$ cat config.mk
export PLATFORM = ihp-sg13g2
export DESIGN_NAME = mmio_timer
export DESIGN_NICKNAME = d
export VERILOG_FILES = /design/src/rtl/mmio_timer.sv
export SDC_FILE = /design/constraint.sdc
export NUM_CORES = 1
export LEC_CHECK = 0
export ABC_CLOCK_PERIOD_IN_PS = 4000
export BUFFER_PORTS_ARGS = -buffer_cell sg13g2_buf_2
export CORE_ASPECT_RATIO = 2
export CORE_MARGIN = 17
export CORE_UTILIZATION = 62
export DETAILED_ROUTE_END_ITERATION = 8
export PLACE_DENSITY_LB_ADDON = 0.2
export SLEW_MARGIN = 0
export SYNTH_ARGS = -nofsm -noshare
export SYNTH_HDL_FRONTEND = slang
export SYNTH_SLANG_ARGS = --single-unit
$ cat constraint.sdc
create_clock -name clk -period 4 [get_ports clk]
set_input_delay 0.2 -clock clk [delete_from_list [all_inputs] [get_ports clk]]
set_output_delay 0.2 -clock clk [all_outputs]
set_load 0.02 [all_outputs]
$ cat src/rtl/mmio_timer.sv
// Memory-mapped 32-bit timer with prescaler, compare match and irq, plus the sticky
// VERIFY/DONE registers used to end a program run. Combinational reads, edge writes.
module mmio_timer #(
  parameter logic [31:0] BASE  = 32'h0000_1000,
  parameter int          PRE_W = 8
) (
  input  logic        clk,
  input  logic        rst,
  input  logic        ce,
  input  logic        we,
  input  logic [31:0] addr,
  input  logic [31:0] data_i,
  output logic [31:0] data_o,
  output logic        irq,
  output logic [31:0] verify,
  output logic        done
);

  localparam logic [2:0] OFF_CTRL   = 3'd0;
  localparam logic [2:0] OFF_COUNT  = 3'd1;
  localparam logic [2:0] OFF_CMP    = 3'd2;
  localparam logic [2:0] OFF_STATUS = 3'd3;
  localparam logic [2:0] OFF_VERIFY = 3'd4;
  localparam logic [2:0] OFF_DONE   = 3'd5;

  logic             en, auto_reload, irq_en;
  logic [PRE_W-1:0] prescale, pre_cnt;
  logic [31:0]      count, cmp;
  logic             match, ovf;

  logic       sel, wr;
  logic [2:0] off;
  logic       tick, cnt_wr, hit, reload, wrap;
  logic       unused_ok;

  assign sel       = ce && (addr[31:5] == BASE[31:5]);
  assign off       = addr[4:2];
  assign wr        = sel && we;
  assign unused_ok = ^addr[1:0];

  // A CPU write to COUNT overrides the tick entirely: no match, no overflow that edge.
  assign tick   = en && (pre_cnt == prescale);
  assign cnt_wr = wr && (off == OFF_COUNT);
  assign hit    = tick && !cnt_wr && (count == cmp);
  assign reload = hit && auto_reload;
  assign wrap   = tick && !cnt_wr && !reload && (count == 32'hFFFF_FFFF);

  always_ff @(posedge clk or negedge rst) begin
    if (!rst) begin
      en          <= 1'b0;
      auto_reload <= 1'b0;
      irq_en      <= 1'b0;
      prescale    <= '0;
      pre_cnt     <= '0;
      count       <= '0;
      cmp         <= '0;
      match       <= 1'b0;
      ovf         <= 1'b0;
      verify      <= '0;
      done        <= 1'b0;
    end else begin
      if (wr && off == OFF_CTRL) begin
        en          <= data_i[0];
        auto_reload <= data_i[1];
        irq_en      <= data_i[2];
        prescale    <= data_i[8 +: PRE_W];
        pre_cnt     <= '0;
      end else if (tick) begin
        pre_cnt <= '0;
      end else if (en) begin
        pre_cnt <= pre_cnt + PRE_W'(1);
      end

      if (cnt_wr)    count <= data_i;
      else if (tick) count <= reload ? 32'h0 : count + 32'd1;

      if (wr && off == OFF_CMP) cmp <= data_i;

      // Hardware set wins over a same-edge write-1-to-clear.
      if (hit)                                       match <= 1'b1;
      else if (wr && off == OFF_STATUS && data_i[0]) match <= 1'b0;
      if (wrap)                                      ovf   <= 1'b1;
      else if (wr && off == OFF_STATUS && data_i[1]) ovf   <= 1'b0;

      if (wr && off == OFF_VERIFY) verify <= data_i;
      if (wr && off == OFF_DONE)   done   <= 1'b1;
    end
  end

  logic [31:0] rd;
  always_comb begin
    rd = '0;
    case (off)
      OFF_CTRL: begin
        rd[0]           = en;
        rd[1]           = auto_reload;
        rd[2]           = irq_en;
        rd[8 +: PRE_W]  = prescale;
      end
      OFF_COUNT:  rd = count;
      OFF_CMP:    rd = cmp;
      OFF_STATUS: rd = {30'b0, ovf, match};
      OFF_VERIFY: rd = verify;
      OFF_DONE:   rd = {31'b0, done};
      default:    rd = '0;
    endcase
  end

  assign data_o = (rst && sel && !we) ? rd : 32'h0;
  assign irq    = match && irq_en;

endmodule

[Word level (Yosys, flattened, before mapping)]
Cells that the tools add are included.
Word-level totals
  flip-flop bits (word level): 118
  input bits: 68
  word-level logic and storage cells: 64
  output and inout bits: 66
Cells by class
  reductions and logical operators: 27
  equality and inequality tests: 9
  $add $sub $neg: 2
  muxes and demuxes: 15
Operators with widths (number)
  $mux W32: 4
  $pmux W16 S3: 1
  $add A32 B1 Y32 const B: 1
  $eq A32 B32 Y1: 1
  $eq A32 B32 Y1 const B: 1
  $pmux W8 S4: 1
  $eq A27 B8 Y1 const B: 1
  $mux W8: 3
  $logic_and A1 B1 Y1: 19
  $pmux W3 S6: 1
  $pmux W5 S3: 1
  $add A8 B1 Y8 const B: 1
  $eq A8 B8 Y1: 1
  $eq A3 B2 Y1 const B: 2
  $eq A3 B3 Y1 const B: 2
  $reduce_bool A2 Y1: 3
  $mux W1: 4
  $eq A3 B1 Y1 const B: 1
  $logic_not A1 Y1: 3
  $logic_not A3 Y1: 1
  $reduce_bool A3 Y1: 1

[Logic depth before layout (Yosys ltp)]
Gate-level depths: netlist of run 1.
  depth after elaboration: 12
  gate-level depth with buffers: 10
  depth with buffers taken out: 7

[Worst setup path before layout of run 1]
No wires, ideal clock.
  path type: register to register
  start point: register count[4]
  end point: register count[6]
  period minus slack after synthesis: 1427 ps
  stages on the path, launching flop included: 11
  slack: 2573 ps
  arrival time: 1300 ps
  buffers on the path: 3
  required time: 3874 ps
  library setup time: 126 ps
  cell sequence: dfrbpq_1 buf_16 xnor2_1 nand4_1 nor4_1 nand3_1 buf_4 buf_4 a21o_1 a221oi_1 a21oi_1
On the way
  word-level cells in the longest chain between the ends: 6
  elaborated cells between the ends (all ways): 7
  classes of those cells: add/sub: 1; eq/ne: 1; mux: 3; reduce/logical: 2
Ends and longest elaborated chain
  from (decl): RTL line 28  | logic [31:0] count, cmp;
  from (signal assigned): RTL line 74  | if (cnt_wr) count <= data_i;
  from (signal assigned): RTL line 75  | else if (tick) count <= reload ? 32'h0 : count + 32'd1;
  parallel branches: the longest is 3 deep, another holds $add A32 B1 Y32
  $mux W32 * (2 in a row): RTL line 75
  $mux W32 *: RTL line 74
Every way passes the cells marked *. The select of a mux whose other input is x is not followed.
A chain may end at the register's enable or synchronous reset.

[Worst setup path after layout of run 1]
  start point: register count[17]
  end point: register count[9]
On the way
  word-level cells in the longest chain between the ends: 6
Ends and longest elaborated chain
  $eq A32 B32 Y1: RTL line 44  | assign hit = tick && !cnt_wr && (count == cmp);
  $logic_and A1 B1 Y1: RTL line 44
  $logic_and A1 B1 Y1: RTL line 45  | assign reload = hit && auto_reload;
  $mux W32 (2 in a row): RTL line 75
  $mux W32: RTL line 74
No other way between the ends. The select of a mux whose other input is x is not followed.

==> results of run 1 <==
stage by stage:
step                power [mW]  area [um2]  std cells  util (%)  hold slack, ns
floorplan                 1.61       12800        774         -           0.270
global placement          1.67       13600        904      67.5           0.285
detailed placement        1.67       13600        904      67.5           0.290
CTS                       3.32       15200        963      75.2         0.00294
global route              3.40       15200        965      75.4          0.0105
finish                    3.32       15200        965      75.4          0.0301
cells by family after synthesis:
family	Yosys count	share of synthesized area [%]
AO/OA/AOI/OAI	172	13.8
XOR/XNOR	54	6.13
buffers and inverters	104	8.16
flip-flops	118	45.2
multiplexers	64	9.08
AND/OR/NAND/NOR	262	17.6
metal layers:
metal / part of all wire, % / track usage [%] / vias up
Metal4: 8.8 / 1.39 / 5
Metal2: 54 / 36.2 / 3102
Metal5: 0.11 / 0 / -
Metal3: 37 / 16.5 / 348
Metal1: - / - / 3171
state kept, by name, indices dropped and copies added (netlist names):
register	count
cmp	32
auto_reload	1
done	1
verify	32
irq_en	1
en	1
ovf	1
count	32
prescale	8
pre_cnt	8
match	1
cells in the final DEF (no fill, tap or decap):
cell type      Yosys  routed
inv_1             25      35
nor2_1           100     100
nand3_1           22      22
or4_1              2       2
buf_16             1      16
o21ai_1           49      49
and3_1             1       1
buf_8              9      33
xor2_1            12      12
dlygate4sd3_1      0       2
nand4_1           22      22
nor4_1            11      11
nand2b_1           4       4
nor3_2             1       1
nor2b_1           12      12
buf_1             29      78
a21oi_1           49      49
a221oi_1          11      11
dfrbpq_1         118     118
or2_1              1       1
a21o_1            19      19
a22oi_1           44      44
xnor2_1           42      42
and4_1             7       7
nand3b_1           3       3
nor3_1            10      10
or3_1              2       2
nor4_2             1       1
mux2_1            64      64
nand2_1           55      55
and2_1             8       8
buf_2             26     131
critical path: stages (launching register included):
cell and delay, ns:
dfrbpq_1 0.25, xnor2_1 0.15, nand4_1 0.22, nor4_1 0.29, nand3_1 0.38, and2_1 0.23
buf_1 0.16, buf_1 0.15, a221oi_1 0.19, a21oi_1 0.06
layout make-up:
class / instances / area, um2
Multi-Input combinational cell: 552 / 5960
Sequential cell: 118 / 5780
Fill cell: 842 / 4970
Timing Repair Buffer: 211 / 1790
Clock buffer: 49 / 1500
Inverter: 25 / 136
Clock inverter: 10 / 54.4
final timing paths:
kind	from	end	slack [ns]
setup / recovery	count[17]	count[9]	1.78
hold / removal	data_i[24]	count[24]	0.03
setup reg to reg	count[17]	count[9]	1.78
hold reg to reg	verify[0]	verify[0]	0.30
max in group asynchronous	rst	verify[30]	2.64
min in group asynchronous	rst	verify[14]	0.11
power by group through the flow:
stage / Combinational, mW / Sequential (mW) / Clock, mW
detailed placement: 0.0804 / 1.59 / 0
global placement: 0.0776 / 1.59 / 0
finish: 0.0834 / 1.58 / 1.66
CTS: 0.0810 / 1.58 / 1.66
global route: 0.0901 / 1.58 / 1.73
floorplan: 0.0244 / 1.59 / 0
==> metrics.csv, run 1 <==
metric,value,unit
outcome,finished with violations,
violations,max-fanout violations,
ant_nets,0,
post-route-period-util,55.4,%
fp.dieArea,0.0321,mm2
max-slew-margin-rel,79.7,%
cts_resized,0,
portBuffers,131,
r2r_cells,9,
ios,134,
p_leak,427,nW
postCtsSetupBuffers,0,
cts_max_path_buffers,3,
metal2_length,16300,um
cts_sinks,118,
irDropWorstVdd,0.00347,V
metal3_length,11100,um
place_ws,1.77,ns
start_kind,flop,
drc,0,
drtPass1Iterations,5,
fin_ws,1.78,ns
antenna_cells,0,
gp_congestion,0.671,
arrival,2.45,ns
fin_skew,0.00967,ns
synth_area_leader_cell,dfrbpq_1,
cp_max_fo,8,
overflow,0,
avgSynthCellArea,16.5,um2
synth_top_area_share,45.2,%
drv_cap,0,
setup_tns,0,ns
finalHoldViolations,0,
cts_buffers,49,
yosys-top-cells-area,"dfrbpq_1 45%, mux2_1 9.1%, nor2_1 5.7%",
ctsHoldBuffers,0,
dr_total_vias,6626,
synthTopCellsByCount,"118 x dfrbpq_1, 100 x nor2_1, 64 x mux2_1, 55 x nand2_1",
dr.first_iter.drc_count,680,
comb_power_share,2.5,%
wl_per_cell,31.2,um
yosysMostFrequentCell,dfrbpq_1,
synth-main-ff-cell,dfrbpq_1,
path_class,flop to flop,
path_clk_slew,0.02,ns
ys_seq_area_share,45.2,%
synth_seq_cells,118,
p_switching,526,uW
hp-class,primary input to flop,
grt_pass1_wl,46600,um
drv_fanout,1,
die_x,136,um
switching_share,15.8,%
track_usage,13.0,%
fmaxAchievable,0.451,GHz
tap_cells,0,
cts-root-buf,buf_8,
syn_nets,842,
worstMarginPinSlew,0.510,ns
drt-total-wl,30100,um
area_delta_synth_final,19.1,%
routed_via_density,6.87,
grt_max_degree,17,
ys_types,32,
hpwl,23600,um
synthCells,774,
clk_latency,0.37,ns
p_int,2.80,mW
setup_viol,0,
seqPwrFrac,47.4,%
syn-cell-area,0.0128,mm2
dr_wl_metal4,2630,um
drive_above_1_share,18.9,%
die_y,237,um
cp.required,4.23,ns
grt_pass1_vias,6544,
hold_path_depth,3,
grt_antenna_before_repair,0,
core_area,0.0202,mm2
cts_tree,done,
yosysWarningCount,1,
start_util,63.3,%
cts-htree-levels,5,
p_per_area,218,mW/mm2
p_clk_share,50.1,%
grt_setup_unrepaired,false,
setup.worst_path.end_class,flop,
finalCriticalPeriod,2.22,ns
nNetsFinal,1025,
num_rows,53,
drv_slew,0,
No activity file was read; power rests on OpenSTA's default activity.
==> inputs of run 2 (changes only) <==
Settings changed: ABC_AREA set to 1, ABC_CLOCK_PERIOD_IN_PS 4000 to 2140, CORE_UTILIZATION 62 to 57.
Clock period 4 ns to 2.14 ns, I/O delays scaled along.
==> run 2 against run 1 <==
Compared with the run above: the flow still finishes with violations (max-fanout violations); largest cell class is now registers; clock power up 89%; utilization is 0.95 points higher; total power up 89%; register-to-register slack worse by 1.7 ns; global-route usage grew 0.17 points; highest routed layer is now Metal4; die area rose by 1.5%; worst setup slack worse by 1.7 ns; critical endpoint is now ovf; cell count rose by 13%; maximum frequency increased by 5.6%.
==> metrics.csv, run 2 <==
metric,value,unit
yosys-top-cells-area,"dfrbpq_1 48%, nand2_1 8.7%, o21ai_1 8.5%",
tap_cells,0,
synth_top_area_share,48.3,%
final_cells,1086,
layout_commonest_cell,nand2_1,
arrival,2.33,ns
drv_cap,0,
drive_above_1_share,18.8,%
synth_area_leader_cell,dfrbpq_1,
drv_fanout,1,
ys_seq_area_share,48.3,%
dr_total_vias,7194,
worstMarginPinSlew,0.417,ns
cts_sinks,118,
irDropWorstVdd,0.00475,V
nNetsFinal,1146,
yosysWarningCount,1,
clk_latency,0.37,ns
place_area,0.0134,mm2
fin_skew,0.00900,ns
die_y,239,um
area_delta_synth_final,29.9,%
setup_tns,0,ns
p_leak,424,nW
finalHoldViolations,0,
fp.dieArea,0.0326,mm2
start_util,58.8,%
path_class,flop to flop,
dp.cells,988,
synthTopCellsByCount,"143 x nand2_1, 118 x dfrbpq_1, 112 x o21ai_1, 77 x inv_1, 76 x a22oi_1",
synth-main-ff-cell,dfrbpq_1,
outcome,finished with violations,
cts_tree,done,
grt_pass1_vias,6894,
cts-root-buf,buf_8,
overflow,0,
grt_antenna_before_repair,0,
fin_ws,0.0410,ns
dr.first_iter.drc_count,695,
fin_area,0.0156,mm2
avgSynthCellArea,14.8,um2
synth_seq_cells,118,
hpwl,23700,um
max-slew-margin-rel,83.4,%
drt-total-wl,31400,um
place_ws,0.0723,ns
wl_per_cell,29.0,um
die_x,137,um
cp.required,2.38,ns
cts_max_path_buffers,3,
ios,134,
reg_top3,"cmp (32), count (32), verify (32)",
post-route-period-util,98.1,%
cts_buffers,49,
grt_pass1_wl,48300,um
grt_max_degree,17,
cp_max_fo,5,
syn_nets,878,
routed_via_density,6.62,
ys_types,32,
start_kind,flop,
finalCriticalPeriod,2.10,ns
violations,max-fanout violations,
synthCells,810,
antenna_cells,0,
p_per_area,404,mW/mm2
gp_congestion,0.547,
track_usage,13.1,%
num_rows,53,
mostFrequentLayoutCells,"143 x nand2_1, 137 x buf_2, 116 x dfrbpq_1",
path_clk_slew,0.02,ns
cts-htree-levels,5,
core_area,0.0204,mm2
fmaxAchievable,0.476,GHz
portBuffers,131,
setup_viol,0,
grt_setup_unrepaired,true,
setup.worst_path.end_class,flop,
yosysMostFrequentCell,nand2_1,
final_util,76.3,%
hp-class,primary input to flop,
ant_nets,0,
drtPass1Iterations,5,
syn-cell-area,0.0120,mm2
drv_slew,0,
drc,0,
-- run 2: cell count changes after synthesis, moves of 10 or more --
cell	delta
inv_1	+52
nand2_1	+88
nor2_1	-58
nand4_1	-11
a21oi_1	-11
buf_2	-25
buf_1	+17
mux2_1	-64
nor2b_1	-10
buf_4	-13
o21ai_1	+63
a22oi_1	+32
a21o_1	-16
-- run 2: path summary, 6_finish.rpt --
path,start,to,slack [ns],depth (start not counted)
max reg2reg,count[0],ovf,0.04,14
min,addr[4],done,0.07,4
max in group asynchronous,rst,verify[9],0.82,6
min in group asynchronous,rst,verify[30],0.36,2
max,count[0],ovf,0.04,14
min reg2reg,verify[8],verify[8],0.30,2
-- run 2: worst max-delay path, cell delays in order, from the launching register on --
cell and delay, ns:
dfrbpq_2 0.18, nand2_2 0.06, nor2b_2 0.06, nand3_1 0.10, buf_4 0.11, nor3_2 0.11, nand4_1 0.19, nor3_2 0.12
nand4_1 0.17, nor3_2 0.13, nand4_1 0.19, nor3_2 0.21, nand3_1 0.14, buf_2 0.12, o21ai_1 0.08
-- run 2: routing by layer --
layer   wire length [um]  GRT usage, %  up-vias
Metal1                 -             -     3398
Metal2             16600          36.2     3362
Metal3             11800          17.1      434
Metal4              3100         0.977        0
Metal5                 0             0        -
-- run 2: cells by family after synthesis --
logic type | count (synthesis) | share of synthesized area (%)
simple gates | 286 | 19.8
flops | 118 | 48.3
compound gates | 232 | 18.9
buf+inv | 136 | 8.41
xor+xnor | 38 | 4.61
-- run 2: final cells by class --
| type | instances | area, um2 |
|---|---|---|
| clock buffer | 49 | 1500 |
| clock inverter | 10 | 54.4 |
| fill | 850 | 4820 |
| inverter | 79 | 437 |
| multi-input combinational | 556 | 5210 |
| sequential | 118 | 5780 |
| timing repair buffer | 274 | 2570 |
-- run 2: what timing repair did --
action / in CTS / in global routing
hold buffers: 33 / 0
endpoints found under the setup margin: 0 / 10
setup buffers: 0 / 6
resized for setup: 0 / 5
hold endpoints to repair: 103 / 0
-- run 2: power by group --
part           switching [mW]  internal [mW]
Sequential       0.0000000355           2.98
Clock                   0.905           2.23
Combinational          0.0983         0.0774
Total                    1.00           5.28
-- run 2: through the flow --
step           hold WS (ns)  power, mW
6_report             0.0716       6.28
5_1_grt              0.0881       6.41
4_1_cts              0.0697       6.27
3_5_place_dp          0.294       3.13
3_3_place_gp          0.284       3.13
2_1_floorplan         0.204       3.03
